===== config.mk =====
export PLATFORM = ihp-sg13g2
export DESIGN_NAME = noc_out_port_arbiter
export DESIGN_NICKNAME = d
export VERILOG_FILES = /design/src/rtl/noc_out_port_arbiter.sv
export SDC_FILE = /design/constraint.sdc
export NUM_CORES = 1
export LEC_CHECK = 0
export BUFFER_PORTS_ARGS = -buffer_cell sg13g2_buf_2
export CAP_MARGIN = 5
export CELL_PAD_IN_SITES_DETAIL_PLACEMENT = 0
export CELL_PAD_IN_SITES_GLOBAL_PLACEMENT = 2
export CORE_ASPECT_RATIO = 1.1
export CORE_MARGIN = 22
export CORE_UTILIZATION = 32
export CTS_BUF_LIST = sg13g2_buf_8
export CTS_CLUSTER_SIZE = 7
export DETAILED_ROUTE_END_ITERATION = 10
export PLACE_DENSITY = 0.86
export SLEW_MARGIN = 30
export SYNTH_ARGS = -nofsm -noshare
export SYNTH_HDL_FRONTEND = slang
export SYNTH_SLANG_ARGS = --single-unit

===== constraint.sdc =====
create_clock -name clock -period 2 [get_ports clock]
set_input_delay 0.4 -clock clock [delete_from_list [all_inputs] [get_ports clock]]
set_output_delay 0.4 -clock clock [all_outputs]
set_load 0.02 [all_outputs]

===== src/rtl/noc_out_port_arbiter.sv =====
// noc_out_port_arbiter
// Per-output-port scheduler for a NoC router. Round-robin arbitration among
// NUM_IN input queues; the winning packet is latched and serialized onto the
// byte-wide put/payload link, most significant byte first.
// Optional macro ARB_STATS_EN adds per-input saturating 16-bit grant counters
// and the grant_count port.
module noc_out_port_arbiter #(
   parameter int NUM_IN    = 4,
   parameter int PKT_W     = 32,
   parameter int BYTE_W    = 8,
   parameter int NUM_BYTES = 4
) (
   input  logic                      clock,
   input  logic                      reset,
   input  logic [NUM_IN-1:0]         req,
   input  logic [NUM_IN*PKT_W-1:0]   pkt_in,
   output logic [NUM_IN-1:0]         pop,
   input  logic                      free_outbound,
   output logic                      put_outbound,
   output logic [BYTE_W-1:0]         payload_outbound,
   output logic                      busy
`ifdef ARB_STATS_EN
   ,
   output logic [NUM_IN*16-1:0]      grant_count
`endif
);

   localparam int PTR_W  = $clog2(NUM_IN);
   localparam int BCNT_W = (NUM_BYTES > 1) ? $clog2(NUM_BYTES) : 1;

   typedef logic [PTR_W-1:0]  ptr_t;
   typedef logic [PTR_W:0]    idx_t;
   typedef logic [BCNT_W-1:0] bcnt_t;

   localparam logic [0:0] S_IDLE = 1'b0;
   localparam logic [0:0] S_SEND = 1'b1;

   logic [0:0]        r_state;
   ptr_t              r_rr_ptr;
   bcnt_t             r_byte_cnt;
   logic [PKT_W-1:0]  r_shift;
   logic              r_put;
   logic [BYTE_W-1:0] r_payload;

   logic [PKT_W-1:0]  w_pkt [NUM_IN];
   logic              w_found;
   ptr_t              w_win;
   idx_t              w_idx;
   logic              w_grant;
   ptr_t              w_next_ptr;
   logic [PKT_W-1:0]  w_sel;

   // Unpack the flat head-packet bus and build the one-hot pop vector.
   genvar gi;
   generate
      for (gi = 0; gi < NUM_IN; gi++) begin : g_in
         assign w_pkt[gi] = pkt_in[gi*PKT_W +: PKT_W];
         assign pop[gi]   = w_grant && (w_win == ptr_t'(gi));
      end
   endgenerate

   // Round-robin search: first requester starting at r_rr_ptr, modulo NUM_IN.
   always_comb begin
      w_found = 1'b0;
      w_win   = '0;
      w_idx   = '0;
      for (int k = 0; k < NUM_IN; k++) begin
         w_idx = {1'b0, r_rr_ptr} + idx_t'(k);
         if (w_idx >= idx_t'(NUM_IN)) begin
            w_idx = w_idx - idx_t'(NUM_IN);
         end
         if (!w_found && req[w_idx[PTR_W-1:0]]) begin
            w_found = 1'b1;
            w_win   = w_idx[PTR_W-1:0];
         end
      end
   end

   // A grant only happens from IDLE with the link free; reset suppresses it.
   assign w_grant    = !reset && (r_state == S_IDLE) && free_outbound && w_found;
   assign w_next_ptr = (w_win == ptr_t'(NUM_IN - 1)) ? '0 : w_win + 1'b1;
   assign w_sel      = w_pkt[w_win];

   // Control FSM and serializer. r_shift holds the bytes still to be sent,
   // so the output byte register is always one step ahead of the shifter.
   always_ff @(posedge clock) begin
      if (reset) begin
         r_state    <= S_IDLE;
         r_rr_ptr   <= '0;
         r_byte_cnt <= '0;
         r_shift    <= '0;
         r_put      <= 1'b0;
         r_payload  <= '0;
      end else begin
         case (r_state)
            S_IDLE: begin
               if (w_grant) begin
                  r_state    <= S_SEND;
                  r_rr_ptr   <= w_next_ptr;
                  r_byte_cnt <= '0;
                  r_put      <= 1'b1;
                  r_payload  <= w_sel[PKT_W-1 -: BYTE_W];
                  r_shift    <= {w_sel[PKT_W-BYTE_W-1:0], {BYTE_W{1'b0}}};
               end
            end
            S_SEND: begin
               if (r_byte_cnt == bcnt_t'(NUM_BYTES - 1)) begin
                  r_state    <= S_IDLE;
                  r_byte_cnt <= '0;
                  r_put      <= 1'b0;
                  r_payload  <= '0;
                  r_shift    <= '0;
               end else begin
                  r_byte_cnt <= r_byte_cnt + 1'b1;
                  r_payload  <= r_shift[PKT_W-1 -: BYTE_W];
                  r_shift    <= {r_shift[PKT_W-BYTE_W-1:0], {BYTE_W{1'b0}}};
               end
            end
            default: r_state <= S_IDLE;
         endcase
      end
   end

   assign put_outbound     = r_put;
   assign payload_outbound = r_payload;
   assign busy             = (r_state == S_SEND);

`ifdef ARB_STATS_EN
   logic [15:0] r_grant_cnt [NUM_IN];

   generate
      for (gi = 0; gi < NUM_IN; gi++) begin : g_stats
         // Saturating grant counter for input gi.
         always_ff @(posedge clock) begin
            if (reset) begin
               r_grant_cnt[gi] <= '0;
            end else if (pop[gi] && (r_grant_cnt[gi] != 16'hFFFF)) begin
               r_grant_cnt[gi] <= r_grant_cnt[gi] + 16'd1;
            end
         end
         assign grant_count[gi*16 +: 16] = r_grant_cnt[gi];
      end
   endgenerate
`endif

endmodule

==> impl_metrics.toml, run 1 <==
[detailed_routing]
drtIter0Drc = 174
ant_nets = 0
metal2_length_um = 6890
wl_per_cell_um = 27.6
vias_per_cell = 5.45
routed_wirelength_um = 13200
wl_metal4_um = 154
drc = 0
route.vias.total = 2606
wl_metal3_um = 6140
drt-pass1-iter-count = 4

[worst_setup_path]
critPathMaxStageDelay_ns = 0.23
critPathCaptureType = "primary output"
slowest_stage = "nor2_1"
endpoint = "pop[1]"
critPathLaunch = "req[2]"
worstPathCellList = "buf_2 > nor4_2 > or3_1 > or2_1 > nor2_1 > and2_1 > buf_2"
worst_r2r_path_depth = 7
critical_path.max_fanout = 8
critPathKind = "input port to primary output"
reg2reg_from = "r_rr_ptr[1]"
cp-start-kind = "input port"
critPathMostFrequentCell = "buf_2"
reg2reg_slack_ns = 0.39
reg2reg_to = "r_shift[14]"
required_ns = 1.60
crit_arrival_ns = 1.37

[timing]
min_period_over_period_pct = 88.5
drv_slew = 0
fin_setup_tns_ns = 0
tightest_slew_ns = 0.307
hold_viol = 0
drv_fanout = 0
slew_headroom_pct = 87.8
fmaxAchievable_mhz = 565
skew_ns = 0.00328
setup_violations = 0
fin_crit_ns = 1.77
rsz0062_at_grt = "false"

[die]
dieArea_sq_um = 28000
taps = 0
io_pins = 149
rows = 34
die_h_um = 173
core_area_sq_um = 15100
die_w_um = 162
start_util_pct = 32.3

[synth]
synthMostInstantiatedCell = "mux2_1"
ys.warnings.count = 1
syn-cell-area_sq_um = 4860
yosysSeqAreaShare_pct = 38.3
synth_cell_types = 27
synth_top_cell_area_share_pct = 38.3
avgSynthCellArea_sq_um = 17.7
ys_ff_latch = 38
synth_ff_type = "dfrbpq_1"
synth_area_leaders = "dfrbpq_1, mux2_1, a22oi_1"
synth_commonest_cells = "mux2_1, a22oi_1, dfrbpq_1"
synth_area_leader_cell = "dfrbpq_1"
synth_cells = 275

[clock_tree]
ctsResizeCount = 0
cts-root-buf = "buf_8"
clk_latency_ns = 0.18
cts_buffers = 9
htreeDepth = 3
tritoncts = "built"
clock_path_buffers = 2
cts_sinks = 38
clk_pin_slew_ns = 0.03
ctsHoldBuffers = 0
postCtsSetupBuffers = 0

[run_status]
status = "completed"

[grt]
antenna_found_initial = 0
grt_pass1_vias = 2972
grt_max_degree = 9
grt_usage_pct = 6.33
grt_overflow = 0
grt_pass1_wl_um = 19500

[min_path]
hold_path_class = "flop to flop"
worstHoldPathCells = 2

[pwr]
finalPower_mw = 2.16
power_density_nw_per_um2 = 332
leakage_nw = 563
ir_drop_mv = 2.80

[run]
cap_viol_max_count = 0

[cells_and_area]
syn_to_final_growth_pct = 34.2
insertedDiodeCount = 0
drive_gt1_share_pct = 34.7
fin_area_sq_um = 6520
nets = 613

[placed_design]
place_congestion = 0.610
port-buffer-count = 148
placed_area_sq_um = 6300
place_hpwl_um = 11200
[worst min-delay path by stage]
| stage | startpoint | endpoint |
|---|---|---|
| 5_1_grt | put_outbound | put_outbound |
| 3_3_place_gp | r_byte_cnt[1] | r_byte_cnt[1] |
| 6_report | put_outbound | put_outbound |
| 2_1_floorplan | r_byte_cnt[1] | r_byte_cnt[1] |
| 4_1_cts | put_outbound | put_outbound |
| 3_5_place_dp | put_outbound | put_outbound |
[where the power goes]
group	internal, mW	switching [mW]
clock network	0.333	0.213
registers	1.13	0.0313
logic	0.253	0.203
[cell type report]
cell class	count	area [sq um]
fillers	966	8530
clock buffers	9	212
flip-flops and latches	38	1860
multi-input cells	207	2550
inverters	5	27.2
clock inverters	2	10.9
tie cells	38	276
repair buffers	179	1580
[per-layer routing]
metal / up-vias / global-route usage [%] / share of wire [%]
Metal5: - / 0 / 0
Metal1: 1427 / - / -
Metal4: 0 / 0 / 1.2
Metal3: 35 / 10.3 / 47
Metal2: 1144 / 15.5 / 52
[registers in the layout, indices dropped and copies added, names as in the netlist]
name	count
r_rr_ptr	2
payload_outbound	8
r_byte_cnt	2
r_shift	24
put_outbound	1
busy	1
[cells by family after synthesis]
logic type,Yosys count,synth area share [%]
DFF,38,38.3
and+or+nand+nor,54,9.52
xor gates and xnor gates,1,0.299
buffers and inverters,29,9.04
other,1,0.149
muxes,65,24.3
AOI/OAI and AO/OA,87,18.4
[cell usage in the layout, fill, tap and decap left out, types with 3 or more instances in the layout]
master / instances
nand3_1: 3
dfrbpq_1: 38
mux2_1: 65
a21oi_1: 7
inv_1: 7
nor2b_1: 3
a22oi_1: 53
buf_2: 151
nand2_1: 24
tiehi: 38
or2_1: 4
o21ai_1: 25
buf_8: 9
nor2_1: 7
buf_1: 27
and2_1: 4
[worst max-delay path: cells and delay by family]
family,cells,cell delay (ns)
buffers and inverters,2,0.17
AND/OR/NAND/NOR,5,0.80
[through the flow]
stage | setup WS, ns | utilization [%] | std cells | hold slack, ns
3_5_place_dp | 0.162 | 41.8 | 467 | 0.304
2_1_floorplan | 0.403 | - | 312 | 0.289
6_report | 0.230 | 43.3 | 478 | 0.308
4_1_cts | 0.218 | 43.3 | 478 | 0.312
3_3_place_gp | 0.183 | 41.8 | 467 | 0.299
5_1_grt | 0.147 | 43.3 | 478 | 0.336
Note: power is estimated with default switching activity, not from simulation.
==> inputs of run 2 (changes only) <==
CORE_ASPECT_RATIO = 0.7   (was 1.1)
==> run 2 against run 1 <==
Core utilization increased by 0.64 points. Critical path depth unchanged. Count of clock-buffer cells in the layout did not move. Power is 0.52% higher. Sequential power about the same.
==> impl_metrics.toml, run 2 (synthesized netlist as in run 1, its figures left out) <==
[grt]
grt_pass1_wl_um = 20100
grt_usage_pct = 6.48
antenna_found_initial = 0
grt_max_degree = 9
grt_pass1_vias = 2902
grt_overflow = 0

[die]
taps = 0
die_h_um = 147
dieArea_sq_um = 28100
core_area_sq_um = 15000
rows = 27
die_w_um = 191
io_pins = 149
start_util_pct = 32.4

[worst_setup_path]
critPathCaptureType = "primary output"
reg2reg_slack_ns = 0.42
endpoint = "pop[2]"
worst_r2r_path_depth = 8
critPathKind = "input port to primary output"
reg2reg_from = "r_rr_ptr[1]"
critPathLaunch = "req[1]"
required_ns = 1.60
reg2reg_to = "r_shift[9]"
critical_path.max_fanout = 8
cp-start-kind = "input port"
crit_arrival_ns = 1.27

[timing]
fin_crit_ns = 1.67
min_period_over_period_pct = 83.3
fmaxAchievable_mhz = 600
hold_viol = 0
holdWs_ns = 0.311
drv_fanout = 0
tightest_slew_ns = 0.350
slew_headroom_pct = 86.0
fin_setup_tns_ns = 0
drv_slew = 0
setup_violations = 0
skew_ns = 0.00283
rsz0062_at_grt = "false"

[pwr]
power_density_nw_per_um2 = 330
leakage_nw = 557
ir_drop_mv = 4.39

[clock_tree]
ctsHoldBuffers = 0
clk_latency_ns = 0.17
cts_buffers = 9
cts_sinks = 38
clock_path_buffers = 2
cts-root-buf = "buf_8"
htreeDepth = 3
ctsResizeCount = 0
clk_pin_slew_ns = 0.03
postCtsSetupBuffers = 0
tritoncts = "built"

[cells_and_area]
layout_commonest_cell = "buf_2"
nets = 618
insertedDiodeCount = 0
drive_gt1_share_pct = 34.8
final_cell_mix = "buf_2, mux2_1, a22oi_1"
syn_to_final_growth_pct = 35.6
fin_area_sq_um = 6590
largest_reg_flops = 24
final_util_pct = 44.0
regMostFlops = "r_shift"

[placed_design]
place_congestion = 0.578
placed_area_sq_um = 6370
place_hpwl_um = 11900
port-buffer-count = 148

[detailed_routing]
route.vias.total = 2581
wl_metal4_um = 98
wl_per_cell_um = 28.5
vias_per_cell = 5.34
drt-pass1-iter-count = 4
drc = 0
wl_metal3_um = 6490
ant_nets = 0
drtIter0Drc = 105
metal2_length_um = 7160
routed_wirelength_um = 13700

[run]
cap_viol_max_count = 0

[min_path]
hold_path_class = "flop to flop"

[run_status]
status = "completed"
==> run 2: how the worst min path moves through the flow <==
stage | start | to | slack [ns] | cells past startpoint
2_1_floorplan | r_byte_cnt[1] | r_byte_cnt[1] | 0.29 | 2
3_3_place_gp | r_byte_cnt[1] | r_byte_cnt[1] | 0.30 | 2
3_5_place_dp | put_outbound | put_outbound | 0.30 | 2
4_1_cts | put_outbound | put_outbound | 0.31 | 2
5_1_grt | put_outbound | put_outbound | 0.33 | 2
6_report | put_outbound | put_outbound | 0.31 | 2
==> run 2: cell type report <==
class                   count  area, sq um
multi-input cells         207         2550
tie cells                  38          276
clock inverters             2         10.9
clock buffers               9          212
fillers                   965         8400
inverters                   5         27.2
flip-flops and latches     38         1860
repair buffers            184         1650
==> run 2: worst max-delay path, stage by stage <==
cell    delay (ns)
buf_2         0.07
nor4_2        0.05
or3_1         0.21
or2_1         0.16
nor2_2        0.15
and2_1        0.13
buf_2         0.10
==> run 2: per-layer routing <==
| layer | GRT usage (%) | vias up | share of wire (%) |
|---|---|---|---|
| Metal4 | 0 | 0 | 0.71 |
| Metal3 | 11.1 | 19 | 47 |
| Metal5 | 0 | - | 0 |
| Metal1 | - | 1435 | - |
| Metal2 | 15.2 | 1127 | 52 |
==> run 2: power breakdown <==
part	internal, mW	switching (mW)
Combinational	0.265	0.210
Clock	0.333	0.205
Sequential	1.13	0.0321
==> run 2: through the flow <==
step	instances	power (mW)	worst slack, ns
after floorplan	312	1.49	0.403
after global placement	472	1.64	0.255
after detailed placement	472	1.65	0.233
after CTS	483	2.20	0.332
after global routing	483	2.27	0.272
final	483	2.18	0.334
==> inputs of run 3 (changes only) <==
ABC_AREA = 1   (was not set)
CORE_UTILIZATION = 28   (was 32)
PLACE_DENSITY = 0.78   (was 0.86)
clock period = 1.5 ns   (was 2 ns; I/O delays follow)
==> run 3 against run 2 <==
The flow now finishes with violations (setup timing). Highest routed layer unchanged. Routed wire length up 52%. Final cell count up 67%. Sequential share of layout area down 9.7 points. Synthesized cell count up 97%. Worst hold slack worse by 0.0079 ns. Global-route usage up 0.24 points. Combinational power rose to 6.0 times the previous value. Design area up 53%.
==> impl_metrics.toml, run 3 <==
[run_status]
status = "finished with violations"
violations = "setup timing"

[detailed_routing]
vias_per_cell = 5.10
ant_nets = 0
routed_wirelength_um = 20900
drt-pass1-iter-count = 4
route.vias.total = 4122
drtIter0Drc = 208
wl_per_cell_um = 25.8
drc = 0

[timing]
setup_violations = 37
fin_crit_ns = 1.70
skew_ns = 0.00362
rsz0062_at_grt = "true"
fin_ws_ns = -0.203
slew_headroom_pct = 88.8
drv_slew = 0
tightest_slew_ns = 0.281
fmaxAchievable_mhz = 587
hold_viol = 0
drv_fanout = 0
min_period_over_period_pct = 114

[grt]
grt_pass1_vias = 4399
grt_overflow = 0
antenna_found_initial = 0
grt_pass1_wl_um = 30600
grt_max_degree = 9
grt_usage_pct = 6.72

[cells_and_area]
drive_gt1_share_pct = 56.4
final_cell_mix = "buf_2, nand2_2, inv_1"
fillers = 1542
syn_to_final_growth_pct = 48.0
insertedDiodeCount = 0
layout_commonest_cell = "buf_2"
regMostFlops = "r_shift"
largest_reg_flops = 24
nets = 943

[clock_tree]
tritoncts = "built"
ctsHoldBuffers = 0
clk_pin_slew_ns = 0.03
clock_path_buffers = 2
cts-root-buf = "buf_8"
htreeDepth = 3
cts_buffers = 9
cts_sinks = 38
clk_latency_ns = 0.17

[pwr]
finalPower_mw = 5.19
ir_drop_mv = 7.22
leakage_nw = 934
power_density_nw_per_um2 = 516

[die]
start_util_pct = 28.5
core_area_sq_um = 23900
io_pins = 149
rows = 34
die_w_um = 230
dieArea_sq_um = 40100
taps = 0
die_h_um = 174

[synth]
synth_commonest_cells = "nand2_1, inv_1, nor3_1"
yosysSeqAreaShare_pct = 27.4
avgSynthCellArea_sq_um = 12.5
synth_top_cell_area_share_pct = 27.4
synth_area_leaders = "dfrbpq_1, nor2b_2, nand2_2"
synth_area_leader_cell = "dfrbpq_1"
synth_cells = 542
ys_ff_latch = 38
syn-cell-area_sq_um = 6790
synth_cell_types = 27
synthMostInstantiatedCell = "nand2_1"
synth_ff_type = "dfrbpq_1"
ys.warnings.count = 1

[worst_setup_path]
cp-start-kind = "flop"
critPathCaptureType = "primary output"
critical_path.max_fanout = 6
required_ns = 1.20
critPathKind = "flop to primary output"
crit_arrival_ns = 1.40

[run]
cap_viol_max_count = 0

[placed_design]
place_congestion = 0.591
port-buffer-count = 148
place_hpwl_um = 17400
dp_slack_ns = -0.193

[min_path]
hold_path_class = "flop to flop"
run 3: layer usage:
layer / track usage, % / routed length, um / vias to the layer above
Metal3: 11.6 / 9950 / 71
Metal5: 0 / 0 / -
Metal1: - / - / 2237
Metal2: 15.5 / 10600 / 1814
Metal4: 0.109 / 358 / 0
run 3: cell families after synthesis:
logic type | after synthesis | share of synthesized area (%)
AND/OR/NAND/NOR | 304 | 42.6
buffers and inverters | 101 | 14.6
AO/OA/AOI/OAI | 96 | 14.9
flip-flops | 38 | 27.4
XOR/XNOR | 2 | 0.427
other | 1 | 0.107
run 3: stage by stage:
stage	utilization (%)	area, sq um	std cells	setup TNS, ns	hold slack (ns)
floorplan	-	7090	579	0	0.268
global placement	36.2	8640	772	-4.19	0.287
detailed placement	36.2	8640	772	-5.45	0.292
CTS	40.2	9590	793	-4.15	0.302
global route	42.1	10100	808	-9.60	0.313
finish	42.1	10100	808	-4.93	0.303
run 3: critical path, cell delays in order, from the launching register on:
cell	delay, ns
dfrbpq_2	0.25
buf_8	0.11
nand2_2	0.04
nand2_2	0.04
nand2_2	0.07
buf_1	0.09
o21ai_1	0.05
nand2_2	0.09
nor2_2	0.13
nand2_2	0.10
buf_8	0.09
nor2_2	0.06
buf_8	0.09
run 3: layout make-up:
type	count	area [sq um]	share of cell area (%)
tie	38	276	2.74
clock inverter	2	10.9	0.108
clock buffer	9	212	2.11
inverter	66	385	3.82
sequential	38	1860	18.5
timing repair buffer	253	2920	29.0
multi-input combinational	402	4390	43.7
run 3: what timing repair did:
item	in CTS	in global routing
setup buffers	10	17
setup endpoints to repair	37	37
pin swaps	29	41
gates resized for setup	92	50
run 3: path summary, 6_finish.rpt:
kind	start	end	slack [ns]	cells past startpoint
worst min-delay path	put_outbound	put_outbound	0.30	2
worst max-delay path	r_rr_ptr[0]	pop[0]	-0.20	12
worst max register to register	r_rr_ptr[0]	payload_outbound[1]	-0.17	18
worst min register to register	put_outbound	put_outbound	0.30	2
run 3: power by group:
group	total (mW)	switching [mW]	internal [mW]
sequential	1.64	0.0620	1.58
combinational	2.83	1.41	1.42
clock	0.719	0.275	0.444
